$ cat src/rtl/mem_port_arbiter.sv
// mem_port_arbiter
// Shares one memory request port between the instruction fetch requester (IF)
// and the data requester (MEM stage). At most one request is issued per cycle.
// The data port normally has priority. A saturating counter tracks consecutive
// data grants while IF waits and forces an IF grant once it reaches STARVE_MAX.
// Read responses return a fixed MEM_LAT cycles after issue. A tag shift register
// tracks each response's owner, so the response is steered to the port that
// issued it.
//
// Ports:
//   CLK, RESET         clock; synchronous active-high reset
//   if_req/if_addr     fetch request and word address (held until if_gnt)
//   if_flush           drop every in-flight fetch response
//   if_gnt             fetch issued this cycle
//   if_stall           fetch pending but not granted
//   if_rvalid/if_rdata fetch response
//   d_req/d_we/d_addr/d_wdata/d_size/d_sign
//                      data request (held until d_gnt)
//   d_gnt              data request issued this cycle
//   d_rvalid/d_rdata   load response (stores return nothing)
//   mem_en/mem_we/mem_addr/mem_wdata/mem_size/mem_sign
//                      memory request port
//   mem_rdata          memory read data, valid MEM_LAT cycles after mem_en
module mem_port_arbiter #(
  parameter int MEM_LAT    = 2,
  parameter int STARVE_MAX = 3
) (
  input  logic        CLK,
  input  logic        RESET,
  input  logic        if_req,
  input  logic [31:0] if_addr,
  input  logic        if_flush,
  output logic        if_gnt,
  output logic        if_rvalid,
  output logic [31:0] if_rdata,
  output logic        if_stall,
  input  logic        d_req,
  input  logic        d_we,
  input  logic [31:0] d_addr,
  input  logic [31:0] d_wdata,
  input  logic [1:0]  d_size,
  input  logic        d_sign,
  output logic        d_gnt,
  output logic        d_rvalid,
  output logic [31:0] d_rdata,
  output logic        mem_en,
  output logic        mem_we,
  output logic [31:0] mem_addr,
  output logic [31:0] mem_wdata,
  output logic [1:0]  mem_size,
  output logic        mem_sign,
  input  logic [31:0] mem_rdata
);

  localparam logic [3:0] STARVE_LIM = 4'(STARVE_MAX);

  logic [3:0]         cnt;
  logic               starve;
  logic [MEM_LAT-1:0] pipe_v;
  logic [MEM_LAT-1:0] pipe_owner;
  logic [MEM_LAT-1:0] live_v;
  logic               out_v;
  logic               out_owner;

  // Arbitration and request mux. The data port normally wins. Once the
  // starvation count is reached while both ports request, IF gets the slot.
  // Everything is forced to zero while RESET is high.
  always_comb begin
    starve    = if_req & d_req & (cnt >= STARVE_LIM);
    d_gnt     = ~RESET & d_req & ~starve;
    if_gnt    = ~RESET & if_req & (~d_req | starve);
    if_stall  = ~RESET & if_req & ~if_gnt;
    mem_en    = if_gnt | d_gnt;
    mem_we    = 1'b0;
    mem_addr  = 32'd0;
    mem_wdata = 32'd0;
    mem_size  = 2'b00;
    mem_sign  = 1'b0;
    if (d_gnt) begin
      mem_we    = d_we;
      mem_addr  = d_addr;
      mem_wdata = d_wdata;
      mem_size  = d_size;
      mem_sign  = d_sign;
    end else if (if_gnt) begin
      mem_addr  = if_addr;
      mem_size  = 2'b10;
    end
  end

  // A flush kills every fetch-owned entry, including the one at the pipe
  // output this cycle. Entries written this cycle (the new fetch) are
  // unaffected because they are only written at the clock edge.
  always_comb begin
    live_v    = pipe_v & ~({MEM_LAT{if_flush}} & ~pipe_owner);
    out_v     = ~RESET & live_v[MEM_LAT-1];
    out_owner = pipe_owner[MEM_LAT-1];
    if_rvalid = out_v & ~out_owner;
    d_rvalid  = out_v & out_owner;
    if_rdata  = if_rvalid ? mem_rdata : 32'd0;
    d_rdata   = d_rvalid  ? mem_rdata : 32'd0;
  end

  // Starvation counter and tag pipe. A store occupies a slot with v=0, so
  // response timing stays a fixed MEM_LAT cycles for every issued request.
  always_ff @(posedge CLK) begin
    if (RESET) begin
      cnt        <= 4'd0;
      pipe_v     <= '0;
      pipe_owner <= '0;
    end else begin
      if (if_gnt | ~if_req)
        cnt <= 4'd0;
      else if (d_gnt && cnt != 4'hF)
        cnt <= cnt + 4'd1;
      pipe_v[0]     <= if_gnt | (d_gnt & ~d_we);
      pipe_owner[0] <= d_gnt;
      for (int i = 1; i < MEM_LAT; i++) begin
        pipe_v[i]     <= live_v[i-1];
        pipe_owner[i] <= pipe_owner[i-1];
      end
    end
  end

endmodule
$ cat config.mk
export PLATFORM = asap7
export DESIGN_NAME = mem_port_arbiter
export DESIGN_NICKNAME = d
export VERILOG_FILES = /design/src/rtl/mem_port_arbiter.sv
export SDC_FILE = /design/constraint.sdc
export NUM_CORES = 1
export LEC_CHECK = 0
export BUFFER_PORTS_ARGS = -buffer_cell BUFx2_ASAP7_75t_R
export CORE_MARGIN = 1
export CORE_UTILIZATION = 41
export CORNER = TC
export DETAILED_ROUTE_END_ITERATION = 12
export GPL_ROUTABILITY_DRIVEN = 0
export PLACE_DENSITY_LB_ADDON = 0.08
export SYNTH_ARGS = -nofsm -noshare
export SYNTH_HDL_FRONTEND = slang
export SYNTH_SLANG_ARGS = --single-unit
$ cat constraint.sdc
# times in ps, capacitances in fF
create_clock -name CLK -period 460 [get_ports CLK]
set_input_delay 115 -clock CLK [delete_from_list [all_inputs] [get_ports CLK]]
set_output_delay 115 -clock CLK [all_outputs]
set_load 1 [all_outputs]
$ cat asap7_excerpts/config.mk
# Excerpt of asap7/config.mk
# The design's config.mk overrides what is set with ?=.
export DONT_USE_CELLS          = *x1p*_ASAP7* *xp*_ASAP7*
export DONT_USE_CELLS          += SDF* ICG*
export PLACE_DENSITY ?= 0.60
export MIN_ROUTING_LAYER       ?= M2
export MIN_CLK_ROUTING_LAYER   ?= M4
export MAX_ROUTING_LAYER       ?= M7
$ cat asap7_excerpts/tech.lef
# Excerpt of asap7/lef/asap7_tech_1x_201209.lef
LAYER M1
  TYPE ROUTING ;
  DIRECTION VERTICAL ;
  PITCH 0.036 ;
  WIDTH 0.018 ;
END M1
LAYER M2
  TYPE ROUTING ;
  DIRECTION HORIZONTAL ;
  WIDTH 0.018 ;
  PITCH 0.045 0.036 ;
END M2
LAYER M3
  TYPE ROUTING ;
  DIRECTION VERTICAL ;
  PITCH 0.036 ;
  WIDTH 0.018 ;
END M3
LAYER M4
  TYPE ROUTING ;
  DIRECTION HORIZONTAL ;
  PITCH 0.048 ;
  WIDTH 0.024 ;
END M4
LAYER M5
  TYPE ROUTING ;
  DIRECTION VERTICAL ;
  PITCH 0.048 ;
  WIDTH 0.024 ;
END M5
LAYER M6
  TYPE ROUTING ;
  DIRECTION HORIZONTAL ;
  PITCH 0.064 ;
  WIDTH 0.032 ;
END M6
LAYER M7
  TYPE ROUTING ;
  DIRECTION VERTICAL ;
  PITCH 0.064 ;
  WIDTH 0.032 ;
  TYPE ROUTING ;
  DIRECTION VERTICAL ;
END M7
# Excerpt of asap7/lef/asap7sc7p5t_28_R_1x_220121a.lef
SITE asap7sc7p5t
  CLASS CORE ;
  SIZE 0.054 BY 0.270 ;
END asap7sc7p5t
$ cat asap7_excerpts/setRC.tcl
# Excerpt of asap7/setRC.tcl
# Resistance in kohm and capacitance in fF, per um of wire. Final timing uses extracted values instead.
set_layer_rc -layer M2 -resistance 4.62311E-02 -capacitance 1.84542E-01
set_layer_rc -layer M3 -resistance 3.63251E-02 -capacitance 1.53955E-01
set_layer_rc -layer M4 -resistance 2.03083E-02 -capacitance 1.89434E-01
set_layer_rc -layer M5 -resistance 1.93005E-02 -capacitance 1.71593E-01
set_layer_rc -layer M6 -resistance 1.18619E-02 -capacitance 1.76146E-01
set_layer_rc -layer M7 -resistance 1.25311E-02 -capacitance 1.47030E-01
set_wire_rc -signal -resistance 3.23151E-02 -capacitance 1.73323E-01
set_wire_rc -clock -resistance 5.13971E-02 -capacitance 1.44549E-01
$ cat asap7_excerpts/cells.lib
/* An excerpt, not the whole library; the values are those that the flow read. It holds, for a
   selection of cell families, the type with the most total area after synthesis (run 1). It also
   covers part of the worst setup path after layout (run 1). Delay tables are given for some arcs of
   that path, cut to the rows and columns near its slews and loads. Further tables are examples,
   with their first few index points only. All files have the units and conditions of the first.
   Everything else is left out. */
/* asap7/lib/NLDM/asap7sc7p5t_AO_RVT_TT_nldm_211120.lib.gz */
library (asap7sc7p5t_AO_RVT_TT_nldm_211120) {
  delay_model : table_lookup;
  capacitive_load_unit (1,ff);
  leakage_power_unit : "1pW";
  time_unit : "1ps";
  voltage_unit : "1V";
  nom_temperature : 25;
  nom_voltage : 0.7;
  operating_conditions (PVT_0P7V_25C) {
    process : 1;
    temperature : 25;
    voltage : 0.7;
  }
  cell (AOI21x1_ASAP7_75t_R) {
    area : 0.11664;
    leakage_power () {
      value : 126.959;
    }
    pin (Y) {
      direction : output;
      function : "(!A1 * !B) + (!A2 * !B)";
    }
    pin (A1) {
      direction : input;
      capacitance : 1.11252;
      rise_capacitance : 1.09883;
      fall_capacitance : 1.11252;
    }
    pin (A2) {
      direction : input;
      capacitance : 0.963289;
      rise_capacitance : 0.963289;
      fall_capacitance : 0.962465;
    }
    pin (B) {
      direction : input;
      capacitance : 1.13437;
      rise_capacitance : 1.13437;
      fall_capacitance : 1.1324;
    }
  }
}
/* asap7/lib/NLDM/asap7sc7p5t_INVBUF_RVT_TT_nldm_220122.lib.gz */
library (asap7sc7p5t_INVBUF_RVT_TT_nldm_211120) {
  lu_table_template (delay_template_7x7_x1) {
    variable_1 : input_net_transition;
    variable_2 : total_output_net_capacitance;
  }
  cell (BUFx2_ASAP7_75t_R) {
    area : 0.0729;
    pin (Y) {
      direction : output;
      function : "A";
      timing () {
        related_pin : "A";
        timing_sense : positive_unate;
        timing_type : combinational;
        cell_fall (delay_template_7x7_x1) {
          index_1 ("5, 10");
          index_2 ("1.44, 2.88, 5.76");
          values ( \
            "18.469, 21.5177, 26.7805", \
            "20.1543, 23.2247, 28.4881" \
          );
        }
      }
    }
    pin (A) {
      direction : input;
      capacitance : 0.534279;
      rise_capacitance : 0.534279;
      fall_capacitance : 0.53423;
    }
  }
  cell (BUFx6f_ASAP7_75t_R) {
    area : 0.1458;
    pin (Y) {
      direction : output;
      function : "A";
      timing () {
        related_pin : "A";
        timing_sense : positive_unate;
        timing_type : combinational;
        cell_fall (delay_template_7x7_x1) {
          index_1 ("10, 20");
          index_2 ("23.04, 46.08, 92.16");
          values ( \
            "30.4251, 43.2495, 68.5685", \
            "33.9522, 46.7578, 72.028" \
          );
        }
      }
    }
    pin (A) {
      direction : input;
      capacitance : 1.20287;
      rise_capacitance : 1.20169;
      fall_capacitance : 1.20287;
    }
  }
}
/* asap7/lib/NLDM/asap7sc7p5t_OA_RVT_TT_nldm_211120.lib.gz */
library (asap7sc7p5t_OA_RVT_TT_nldm_211120) {
  lu_table_template (delay_template_7x7_x1) {
    variable_1 : input_net_transition;
    variable_2 : total_output_net_capacitance;
  }
  power_lut_template (power_template_7x7_x1) {
    variable_1 : input_transition_time;
    variable_2 : total_output_net_capacitance;
  }
  cell (OA211x2_ASAP7_75t_R) {
    area : 0.11664;
    leakage_power () {
      value : 158.446;
    }
    pin (Y) {
      direction : output;
      function : "(A1 * B * C) + (A2 * B * C)";
      timing () {
        related_pin : "A2";
        timing_sense : positive_unate;
        timing_type : combinational;
        cell_fall (delay_template_7x7_x1) {
          index_1 ("20, 40, 80, 160");
          index_2 ("1.44, 2.88, 5.76, 11.52, 23.04");
          values ( \
            "35.7935, 39.7477, 46.1009, 56.8596, 76.3913", \
            "42.454, 46.3592, 52.7151, 63.1819, 82.8913", \
            "53.2941, 57.3994, 63.9327, 74.7721, 94.315", \
            "68.507, 72.948, 79.8174, 90.9587, 110.754" \
          );
        }
      }
      internal_power () {
        related_pin : "C";
        when : "(!A1 * A2 * B)";
        rise_power (power_template_7x7_x1) {
          index_1 ("5, 10");
          index_2 ("1.44, 2.88");
          values ( \
            "0.182451, 0.188444", \
            "0.18054, 0.186668" \
          );
        }
      }
    }
    pin (A1) {
      direction : input;
      capacitance : 0.488092;
      rise_capacitance : 0.483123;
      fall_capacitance : 0.488092;
    }
    pin (A2) {
      direction : input;
      capacitance : 0.516908;
      rise_capacitance : 0.516651;
      fall_capacitance : 0.516908;
    }
    pin (B) {
      direction : input;
      capacitance : 0.393812;
      rise_capacitance : 0.393812;
      fall_capacitance : 0.387549;
    }
    pin (C) {
      direction : input;
      capacitance : 0.404454;
      rise_capacitance : 0.404454;
      fall_capacitance : 0.395856;
    }
  }
}
/* asap7/lib/NLDM/asap7sc7p5t_SEQ_RVT_TT_nldm_220123.lib */
library (asap7sc7p5t_SEQ_RVT_TT_nldm_220123) {
  lu_table_template (delay_template_7x7) {
    variable_1 : input_net_transition;
    variable_2 : total_output_net_capacitance;
  }
  cell (DFFHQNx1_ASAP7_75t_R) {
    area : 0.2916;
    pin (QN) {
      direction : output;
      function : "IQN";
      timing () {
        related_pin : "CLK";
        timing_sense : non_unate;
        timing_type : rising_edge;
        cell_fall (delay_template_7x7) {
          index_1 ("10, 20");
          index_2 ("0.72, 1.44, 2.88, 5.76");
          values ( \
            "47.1353, 52.3665, 60.6831, 73.1098", \
            "50.4067, 55.6394, 63.9543, 76.3841" \
          );
        }
      }
    }
    pin (CLK) {
      direction : input;
      capacitance : 0.474736;
      rise_capacitance : 0.474467;
      fall_capacitance : 0.474736;
    }
    pin (D) {
      direction : input;
      capacitance : 0.558822;
      rise_capacitance : 0.558822;
      fall_capacitance : 0.555706;
    }
    ff (IQN,IQNN) {
      clocked_on : "CLK";
      next_state : "!D";
    }
  }
}
/* asap7/lib/NLDM/asap7sc7p5t_SIMPLE_RVT_TT_nldm_211120.lib.gz */
library (asap7sc7p5t_SIMPLE_RVT_TT_nldm_211120) {
  lu_table_template (delay_template_7x7_x1) {
    variable_1 : input_net_transition;
    variable_2 : total_output_net_capacitance;
  }
  power_lut_template (power_template_7x7_x1) {
    variable_1 : input_transition_time;
    variable_2 : total_output_net_capacitance;
  }
  cell (AND2x2_ASAP7_75t_R) {
    area : 0.08748;
    leakage_power () {
      value : 149.786;
    }
    pin (Y) {
      direction : output;
      function : "(A * B)";
      timing () {
        related_pin : "B";
        timing_sense : positive_unate;
        timing_type : combinational;
        cell_fall (delay_template_7x7_x1) {
          index_1 ("20, 40, 80");
          index_2 ("1.44, 2.88");
          values ( \
            "24.3725, 27.4639", \
            "30.8326, 34.0313", \
            "39.9316, 43.3393" \
          );
        }
      }
      internal_power () {
        related_pin : "B";
        rise_power (power_template_7x7_x1) {
          index_1 ("5, 10");
          index_2 ("1.44, 2.88, 5.76");
          values ( \
            "0.175097, 0.183024, 0.191141", \
            "0.171715, 0.179555, 0.187858" \
          );
        }
      }
    }
    pin (A) {
      direction : input;
      capacitance : 0.483326;
      rise_capacitance : 0.483326;
      fall_capacitance : 0.470103;
    }
    pin (B) {
      direction : input;
      capacitance : 0.526322;
      rise_capacitance : 0.526025;
      fall_capacitance : 0.526322;
    }
  }
}
# Cells and area after synthesis (run 1), for the excerpt's cell types
[synth_cell_usage]
columns = ["lib_cell", "n", "total_area_um2"]
rows = [
  ["AND2x2", 71, 6.211],
  ["OA211x2", 35, 4.082],
  ["AOI21x1", 34, 3.966],
  ["DFFHQNx1", 8, 2.333],
  ["BUFx2", 24, 1.750],
  ["BUFx6f", 3, 0.437],
  ["other types (17)", 125, 13.647],
  ["all cells", 300, 32.426],
]

# Worst setup path after layout (run 1), arc by arc
# With extracted wires. A load is pins plus wire; the timer also models wire resistance, so a delay can differ from the table's value at that load.
[layout_path_start]
kind = "flip-flop to output port"
launch_clock_arrival_ps = 35.9
[layout_arcs]
columns = ["lib_cell", "arc", "edge_in_out", "input_wire_delay_ps", "input_transition_ps", "load_cap_fF", "cell_delay_ps", "t_out_ps"]
rows = [
  ["DFFHQNx1", "CLK -> QN", "rise -> fall", 0.0, 13.6, 2.24, 58.1, 94.0],
  ["OA211x2", "A2 -> Y", "fall -> fall", 0.2, 31.2, 15.99, 66.6, 160.8],
  ["OA211x2", "A2 -> Y", "fall -> fall", 0.6, 67.7, 1.22, 49.3, 210.8],
  ["BUFx6f", "A -> Y", "fall -> fall", 0.0, 14.5, 35.98, 32.3, 243.1],
  ["AND2x2", "B -> Y", "fall -> fall", 12.0, 63.2, 0.56, 34.1, 289.2],
  ["BUFx2", "A -> Y", "fall -> fall", 0.0, 9.1, 1.27, 19.5, 308.7],
]
[layout_capture]
t_arrival_ps = 308.8
required_time_ps = 345.0
slack_ps = 36.2

==> results of run 1 <==
==> power by group through the flow <==
stage	Clock [µW]	Combinational, µW	Sequential [µW]
after floorplan	0	44.8	22.3
after global placement	0	76.7	22.3
after detailed placement	0	77.2	22.3
after CTS	12.9	77.4	21.7
after global routing	13.9	80.4	21.8
final	12.7	76.9	21.7
==> layout make-up <==
type,instances,area share [%]
Multi-Input combinational cell,246,49.86
Sequential cell,8,4.477
Timing Repair Buffer,283,40.85
Tap cell,64,3.581
Inverter,7,0.6435
Tie cell,2,0.1679
Clock buffer,3,0.4197
==> worst max-delay path: stages (launching register included) <==
cell and delay [ps]:
DFFHQNx1 58, OA211x2 67, OA211x2 49, BUFx6f 32, AND2x2 34, BUFx2 19
==> registers in the layout, summed over array words and instances, names as in the netlist <==
name	count
cnt	4
pipe_owner	2
pipe_v	2
==> kinds of logic after synthesis <==
kind of cell | synth area share [%]
AO/OA/AOI/OAI | 36.69
buffers and inverters | 12.54
flip-flops | 7.194
other | 0.1349
AND/OR/NAND/NOR | 43.44
==> metrics by stage <==
step,setup WS [ps],instance area (µm²),total power [µW],hold WS [ps]
2_1_floorplan,83.23,32.47,67.03,45.55
3_3_place_gp,45.79,51.89,99.00,46.95
3_5_place_dp,43.41,51.89,99.52,48.37
4_1_cts,38.32,52.11,112.0,47.19
5_1_grt,25.38,52.11,116.1,49.28
6_report,36.17,52.11,111.3,47.53
==> layer usage <==
| layer | track usage (%) | up-vias | part of all wire, % |
|---|---|---|---|
| M3 | 22.68 | 344 | 44 |
| M4 | 6.453 | 151 | 14 |
| M6 | 0 | 0 | 0 |
| M2 | 22.83 | 1779 | 32 |
| M7 | 0 | - | 0 |
| M5 | 6.389 | 2 | 9.7 |
| M1 | - | 1499 | - |
==> final timing paths <==
path / endpoint / cells past startpoint / slack, ps
max: mem_wdata[2] / 5 / 36
min: pipe_v[1] / 1 / 48
max reg2reg: cnt[0] / 4 / 202
min reg2reg: pipe_v[1] / 1 / 48
==> cell usage in the layout, fill, tap and decap left out, drive strengths merged <==
cell type    n
AND2       100
AND4         2
OR3          1
AOI21       34
TIELO        2
DFFHQN       8
AND3         1
OAI21        1
NOR2         1
AOI211       1
INV          7
NOR3         1
OA21        34
NAND2       34
BUF        286
OA211       35
AO21         1
==> impl_metrics.py, run 1 <==
metrics = {
    "pwr": {
        "seq_power_share_pct": 19.5,
        "internal_power_uw": 71.04,
        "p_per_area_nw_per_um2": 2136,
        "switching_share_pct": 36.13,
        "p_comb_share_pct": 69.0,
        "clock_power_share_pct": 11.4,
        "ir_drop_mv": 0.6302,
        "p_sw_uw": 40.22,
        "power.leakage_uw": 0.05972,
    },
    "floorplan": {
        "start_util_pct": 42.38,
        "die_h_um": 10.89,
        "ioPinCount": 275,
        "die_area_um2": 118.7,
        "core_area_um2": 76.52,
        "die_w_um": 10.89,
        "fp-row-count": 32,
    },
    "yosys": {
        "synthCells": 300,
        "syn_area_per_cell_um2": 0.1081,
        "netlist_area_um2": 32.43,
        "synth_top_cell_by_area": "AND2x2",
        "yosysMostFrequentCell": "AND2x2",
        "ys.flop_type": "DFFHQNx1",
        "async_flop_share_pct": 0,
        "synth.top_cells.by_count": "AND2x2, OA211x2, AOI21x1, NAND2x1, OA21x2",
        "ys_seq_area_share_pct": 7.194,
        "ys_seq_elements": 8,
        "yosysUniqueCellTypes": 23,
        "synth_area_leaders": "AND2x2, AND2x4, OA211x2, AOI21x1, OA21x2",
        "yosys_warnings": 1,
        "synth_top_area_share_pct": 19.15,
    },
    "final_layout": {
        "diodes": 0,
        "drive_gt1_share_pct": 83.79,
        "fill_cells": 508,
        "stdcell_count": 613,
        "syn_to_final_growth_pct": 60.70,
        "nNetsFinal": 688,
        "seq_area_um2": 2.333,
        "multi_input_area_um2": 25.98,
        "fin_util_pct": 68.10,
    },
    "sta": {
        "drv_slew": 0,
        "finalCritPeriodShare_pct": 92.14,
        "tightest_slew_ps": 108.8,
        "min_period_ps": 423.8,
        "fmax_ghz": 2.359,
        "finalSetupTns_ps": 0,
        "finalSetupViolCount": 0,
        "grt_setup_unrepaired": "false",
        "slew_headroom_pct": 66.01,
        "finClkSkew_ps": 1.197,
        "hold_violations": 0,
    },
    "detailed_routing": {
        "firstDrtPassIters": 3,
        "drc_errors": 0,
        "wire_per_inst_um": 1.993,
        "dr_wl_m3_um": 533,
        "vias": 3775,
        "drt-total-wl_um": 1222,
        "wl_m4_um": 176,
        "ant_nets": 0,
        "m2Wirelength_um": 393,
        "drt_iter0_markers": 75,
        "vias_per_cell": 6.158,
    },
    "run": {
        "maxCapViolations": 0,
    },
    "cts": {
        "cts-htree-levels": 1,
        "cts_setup_buffers": 0,
        "clock_path_buffers": 2,
        "cts_inserted_buffers": 3,
        "clkTransAtPathRegs_ps": 14,
        "cts_root_buf": "BUFx2",
        "cts.repair.resized": 0,
        "clock_sinks": 8,
        "ctsHoldBuffers": 0,
        "cts_tree": "done",
        "clk_latency_ps": 36,
    },
    "setup_path": {
        "crit_path_max_fanout": 36,
        "required_ps": 345,
        "worstSetupPathType": "flip-flop to primary output",
        "cp-start-kind": "flip-flop",
        "startpoint": "cnt[1]",
        "reg2reg_from": "cnt[0]",
        "arrival_ps": 309,
        "endpoint_kind": "primary output",
    },
    "global_route": {
        "grtUsageTotal_pct": 11.89,
        "grt_max_degree": 38,
        "gr-total-overflow": 0,
        "grt_pass1_vias": 3495,
        "grt_pass1_wl_um": 1846,
    },
    "min_path": {
        "hp-class": "flip-flop to flip-flop",
        "min_from": "pipe_v[0]",
    },
    "placed_design": {
        "portBuffers": 274,
        "dp.cells": 610,
        "dp_hpwl_um": 1059,
    },
    "run_status": {
        "status": "finished, final reports clean",
    },
}
No activity file was read; power rests on OpenSTA's default activity.
==> run 2, diff against run 1 <==
CTS_BUF_LIST = BUFx8_ASAP7_75t_R   (was not set)
==> run 2 against run 1 <==
  * Critical path depth unchanged
  * Register-to-register slack got worse by 2 ps
  * Sequential power about the same
  * Critical endpoint unchanged
  * Utilization increased by 0.40 points
  * Clock skew decreased by 0.78 ps
  * Fmax decreased by 0.85%
  * Sequential share of layout area about the same
==> impl_metrics.py, run 2 (same netlist as run 1, synthesis figures left out) <==
metrics = {
    "setup_path": {
        "crit_top_cell": "OA211x2",
        "arrival_ps": 312,
        "cp_cell_sequence": "OA211x2 > OA211x2 > BUFx6f > AND2x2 > BUFx2",
        "rrSetupSlack_ps": 200,
        "worstSetupPathType": "flip-flop to primary output",
        "crit_path_max_fanout": 36,
        "reg2reg_depth": 4,
        "required_ps": 345,
        "reg2reg_from": "cnt[0]",
        "cp-start-kind": "flip-flop",
        "timing.critical_path.buf_inv": 2,
        "endpoint_kind": "primary output",
        "critPathTopFamily": "compound AO/OA/AOI/OAI gates",
        "worstReg2RegEnd": "cnt[0]",
        "cpMaxStageDelayCell": "OA211x2",
        "worst_path_largest_cell_delay_ps": 67,
    },
    "cts": {
        "cts_root_buf": "BUFx8",
        "cts-htree-levels": 1,
        "cts.repair.resized": 0,
        "clk_latency_ps": 41,
        "cts_inserted_buffers": 3,
        "cts_tree": "done",
        "ctsHoldBuffers": 0,
        "clkTransAtPathRegs_ps": 10,
        "cts_setup_buffers": 0,
        "clock_sinks": 8,
        "clock_path_buffers": 2,
    },
    "global_route": {
        "grtUsageTotal_pct": 11.91,
        "grt_max_degree": 38,
        "gr-total-overflow": 0,
        "grt_pass1_vias": 3495,
        "grt_pass1_wl_um": 1847,
    },
    "placed_design": {
        "dp_hpwl_um": 1059,
        "place_area_um2": 51.89,
        "portBuffers": 274,
    },
    "pwr": {
        "switching_share_pct": 32.13,
        "p_comb_share_pct": 60.3,
        "p_sw_uw": 40.97,
        "p_per_area_nw_per_um2": 2433,
        "clock_power_share_pct": 22.6,
        "internal_power_uw": 86.49,
        "finalPower_uw": 127.5,
        "power.leakage_uw": 0.06023,
        "ir_drop_mv": 1.032,
        "seq_power_share_pct": 17.1,
    },
    "final_layout": {
        "final_common_cell": "BUFx2",
        "diodes": 0,
        "nNetsFinal": 688,
        "layout_common_cells": "BUFx2, AND2x2, OA211x2",
        "finalInstanceArea_um2": 52.42,
        "seq_area_um2": 2.333,
        "multi_input_area_um2": 25.98,
        "regMostFlops": "cnt",
        "reg_top3": "cnt x4, pipe_owner x2, pipe_v x2",
        "fill_cells": 505,
        "fin_util_pct": 68.50,
        "largest_register_ff_count": 4,
        "syn_to_final_growth_pct": 61.65,
        "drive_gt1_share_pct": 83.79,
    },
    "sta": {
        "hold_violations": 0,
        "tightest_slew_ps": 109.8,
        "min_period_ps": 427.5,
        "drv_slew": 0,
        "fmax_ghz": 2.339,
        "grt_setup_unrepaired": "false",
        "finalCritPeriodShare_pct": 92.92,
        "fin_hold_ws_ps": 47.96,
        "finalSetupTns_ps": 0,
        "finClkSkew_ps": 0.4182,
        "finalSetupViolCount": 0,
        "slew_headroom_pct": 65.70,
    },
    "detailed_routing": {
        "m2Wirelength_um": 391,
        "drt_iter0_markers": 70,
        "vias_per_cell": 6.176,
        "drt-total-wl_um": 1223,
        "drc_errors": 0,
        "vias": 3786,
        "firstDrtPassIters": 2,
        "wl_m4_um": 178,
        "dr_wl_m3_um": 535,
        "wire_per_inst_um": 1.995,
        "ant_nets": 0,
    },
    "floorplan": {
        "die_h_um": 10.89,
        "core_area_um2": 76.52,
        "ioPinCount": 275,
        "start_util_pct": 42.38,
        "fp-row-count": 32,
        "die_area_um2": 118.7,
        "die_w_um": 10.89,
    },
    "min_path": {
        "hp-class": "flip-flop to flip-flop",
        "hold_depth": 1,
        "min_from": "pipe_v[0]",
        "min_to": "pipe_v[1]",
    },
    "run_status": {
        "status": "finished, final reports clean",
    },
    "run": {
        "maxCapViolations": 0,
    },
}
run 2: cell types whose count changed in the layout (fill, tap and decap cells not counted):
cell / previous run / this run
BUFx8: 0 / 3
BUFx2: 277 / 274
run 2: how the worst max path moves through the flow:
stage	start	endpoint	slack, ps	cells past startpoint
after floorplan	RESET	if_rdata[10]	83	6
after global placement	if_req	mem_wdata[31]	46	6
after detailed placement	RESET	if_rdata[19]	43	5
after CTS	cnt[1]	mem_wdata[0]	35	5
after global routing	cnt[1]	mem_wdata[2]	24	5
final	cnt[1]	mem_wdata[2]	33	5
run 2: power groups by stage:
| stage | clock [µW] | combinational, µW | sequential (µW) |
|---|---|---|---|
| after floorplan | 0 | 44.8 | 22.3 |
| after global placement | 0 | 76.7 | 22.3 |
| after detailed placement | 0 | 77.2 | 22.3 |
| after CTS | 29.0 | 77.4 | 21.9 |
| after global routing | 30.1 | 80.4 | 21.9 |
| final | 28.8 | 76.9 | 21.9 |
run 2: metrics by stage:
stage	cells	setup WS [ps]
floorplan	301	83.23
global placement	610	45.79
detailed placement	610	43.41
CTS	613	35.01
global route	613	23.74
finish	613	32.55
run 2: cell type report:
cell class	instances	area share [%]
inverter	7	0.6398
multi-input combinational	246	49.57
sequential	8	4.451
tap	64	3.561
tie	2	0.1669
clock buffer	3	1.001
timing repair buffer	283	40.61
run 2: per-layer routing:
metal / global-route usage, % / up-vias / part of all wire (%)
M7: 0 / - / 0
M6: 0 / 0 / 0
M5: 6.389 / 2 / 9.6
M4: 6.553 / 151 / 15
M3: 22.68 / 348 / 44
M2: 22.83 / 1786 / 32
M1: - / 1499 / -
==> run 3, diff against run 2 <==
ABC_AREA = 1   (was not set)
CORE_UTILIZATION = 32   (was 41)
CTS_BUF_LIST = not set   (was BUFx8_ASAP7_75t_R)
==> run 3 against run 2 <==
  * Utilization rose by 0.62 points
  * Via count fell by 27%
  * Synthesized cell count fell by 39%
==> impl_metrics.py, run 3 <==
metrics = {
    "final_layout": {
        "drive_gt1_share_pct": 93.11,
        "fin_util_pct": 69.12,
        "syn_to_final_growth_pct": 106.6,
        "layout_common_cells": "BUFx2, AND2x2, AO22x2",
        "final_common_cell": "BUFx2",
        "diodes": 0,
        "regMostFlops": "cnt",
        "nNetsFinal": 589,
        "reg_top3": "cnt x4, pipe_owner x2, pipe_v x2",
        "largest_register_ff_count": 4,
        "finalInstanceArea_um2": 40.63,
    },
    "sta": {
        "finalSetupTns_ps": 0,
        "worst_slack_ps": 39.17,
        "finalCritPeriodShare_pct": 91.49,
        "grt_setup_unrepaired": "false",
        "finalSetupViolCount": 0,
        "slew_headroom_pct": 66.03,
        "hold_violations": 0,
        "drv_slew": 0,
        "fmax_ghz": 2.376,
        "min_period_ps": 420.8,
        "finClkSkew_ps": 1.797,
        "tightest_slew_ps": 108.7,
    },
    "setup_path": {
        "worstReg2RegEnd": "cnt[0]",
        "endpoint_kind": "primary output",
        "cp-start-kind": "input pin",
        "arrival_ps": 306,
        "rrSetupSlack_ps": 222,
        "crit_path_max_fanout": 33,
        "reg2reg_depth": 7,
        "reg2reg_from": "cnt[1]",
        "worstSetupPathType": "input pin to primary output",
        "required_ps": 345,
    },
    "cts": {
        "cts.repair.resized": 0,
        "clkTransAtPathRegs_ps": 15,
        "clock_sinks": 8,
        "cts_inserted_buffers": 3,
        "clock_path_buffers": 2,
        "ctsHoldBuffers": 0,
        "cts_root_buf": "BUFx2",
        "cts_tree": "done",
        "clk_latency_ps": 37,
        "cts-htree-levels": 1,
        "cts_setup_buffers": 0,
    },
    "yosys": {
        "yosysUniqueCellTypes": 21,
        "synth_top_area_share_pct": 44.48,
        "ys_seq_area_share_pct": 11.86,
        "syn_area_per_cell_um2": 0.1069,
        "ys_seq_elements": 8,
        "ys.flop_type": "DFFHQNx1",
        "synth.top_cells.by_count": "AND2x2, AO22x2, BUFx3, DFFHQNx1, INVx1",
        "yosysMostFrequentCell": "AND2x2",
        "yosys_warnings": 1,
        "synth_top_cell_by_area": "AND2x2",
        "netlist_area_um2": 19.67,
        "synth_area_leaders": "AND2x2, AO22x2, DFFHQNx1, BUFx3, AOI211x1",
        "synthCells": 184,
        "async_flop_share_pct": 0,
    },
    "detailed_routing": {
        "drt_iter0_markers": 41,
        "drc_errors": 0,
        "dr_wl_m3_um": 361,
        "wl_m4_um": 159,
        "vias": 2781,
        "ant_nets": 0,
        "wire_per_inst_um": 1.846,
        "firstDrtPassIters": 3,
        "drt-total-wl_um": 934,
        "dr.max_layer_used": "M5",
        "m2Wirelength_um": 279,
        "vias_per_cell": 5.496,
    },
    "run": {
        "maxCapViolations": 0,
    },
    "global_route": {
        "grt_pass1_wl_um": 1395,
        "grtUsageTotal_pct": 11.15,
        "grt_pass1_vias": 2816,
        "grt_max_degree": 37,
        "gr-total-overflow": 0,
    },
    "placed_design": {
        "place_area_um2": 40.42,
        "dp_hpwl_um": 857.9,
        "portBuffers": 274,
        "pre_cts_ws_ps": 41.73,
    },
    "min_path": {
        "hp-class": "flip-flop to flip-flop",
        "hold_depth": 1,
        "min_from": "pipe_v[0]",
        "min_to": "pipe_v[1]",
    },
    "pwr": {
        "p_per_area_nw_per_um2": 2152,
        "ir_drop_mv": 0.7130,
        "power.leakage_uw": 0.04749,
        "finalPower_uw": 87.46,
    },
    "floorplan": {
        "core_area_um2": 58.79,
        "die_w_um": 9.839,
        "ioPinCount": 275,
        "die_area_um2": 96.81,
        "start_util_pct": 33.46,
        "fp-row-count": 28,
        "die_h_um": 9.839,
    },
    "run_status": {
        "status": "finished, final reports clean",
    },
}
run 3: cell count changes after synthesis, moves of 6 or more:
cell     change
AND2x4      -29
OA211x2     -35
OA21x2      -34
BUFx3        +6
AND2x2      +29
NAND2x1     -33
AOI21x1     -33
AO22x2      +32
BUFx2       -20
run 3: power breakdown:
group	total [µW]	internal, µW	switching [µW]
clock	13.2	6.66	6.51
sequential	21.9	21.4	0.523
combinational	52.4	33.0	19.3
total	87.5	61.1	26.3
run 3: worst max-delay path: stages:
cell	delay, ps
BUFx2	27
INVx1	20
AND4x2	80
AND2x2	37
BUFx2	19
run 3: per-layer routing:
layer / track usage (%) / up-vias
M1: - / 1135
M2: 18.74 / 1196
M3: 19.35 / 298
M4: 9.280 / 152
M5: 8.413 / 0
M6: 0 / 0
M7: 0 / -
run 3: cells by family (layout without fill, tap and decap cells):
group	count (synthesis)	after routing	synth area share [%]
flip-flops	8	8	11.86
buffers and inverters	25	290	9.266
AND/OR/NAND/NOR	111	111	50.63
AO/OA/AOI/OAI	39	39	28.02
other	1	2	0.2224
run 3: stage by stage:
step                      hold WS [ps]  instances
final                            50.07        506
after CTS                        51.67        506
after global routing             52.36        506
after floorplan                  47.87        185
after detailed placement         51.96        503
after global placement           49.94        503
run 3: worst max-delay path by stage:
stage	end	depth (start not counted)	slack, ps	start
floorplan	if_rdata[10]	5	92	RESET
global placement	if_rdata[3]	5	45	RESET
detailed placement	if_rdata[5]	5	42	RESET
CTS	if_rdata[5]	5	41	RESET
global route	if_rdata[5]	5	32	RESET
finish	if_rdata[5]	5	39	RESET
run 3: final cells by class:
| type | count | area [µm²] |
|---|---|---|
| repair buffers | 279 | 20.53 |
| flip-flops and latches | 8 | 2.333 |
| tie cells | 2 | 0.08748 |
| fillers | 384 | 18.15 |
| clock buffers | 3 | 0.2187 |
| inverters | 8 | 0.3645 |
| well taps | 56 | 1.633 |
| multi-input cells | 150 | 15.47 |
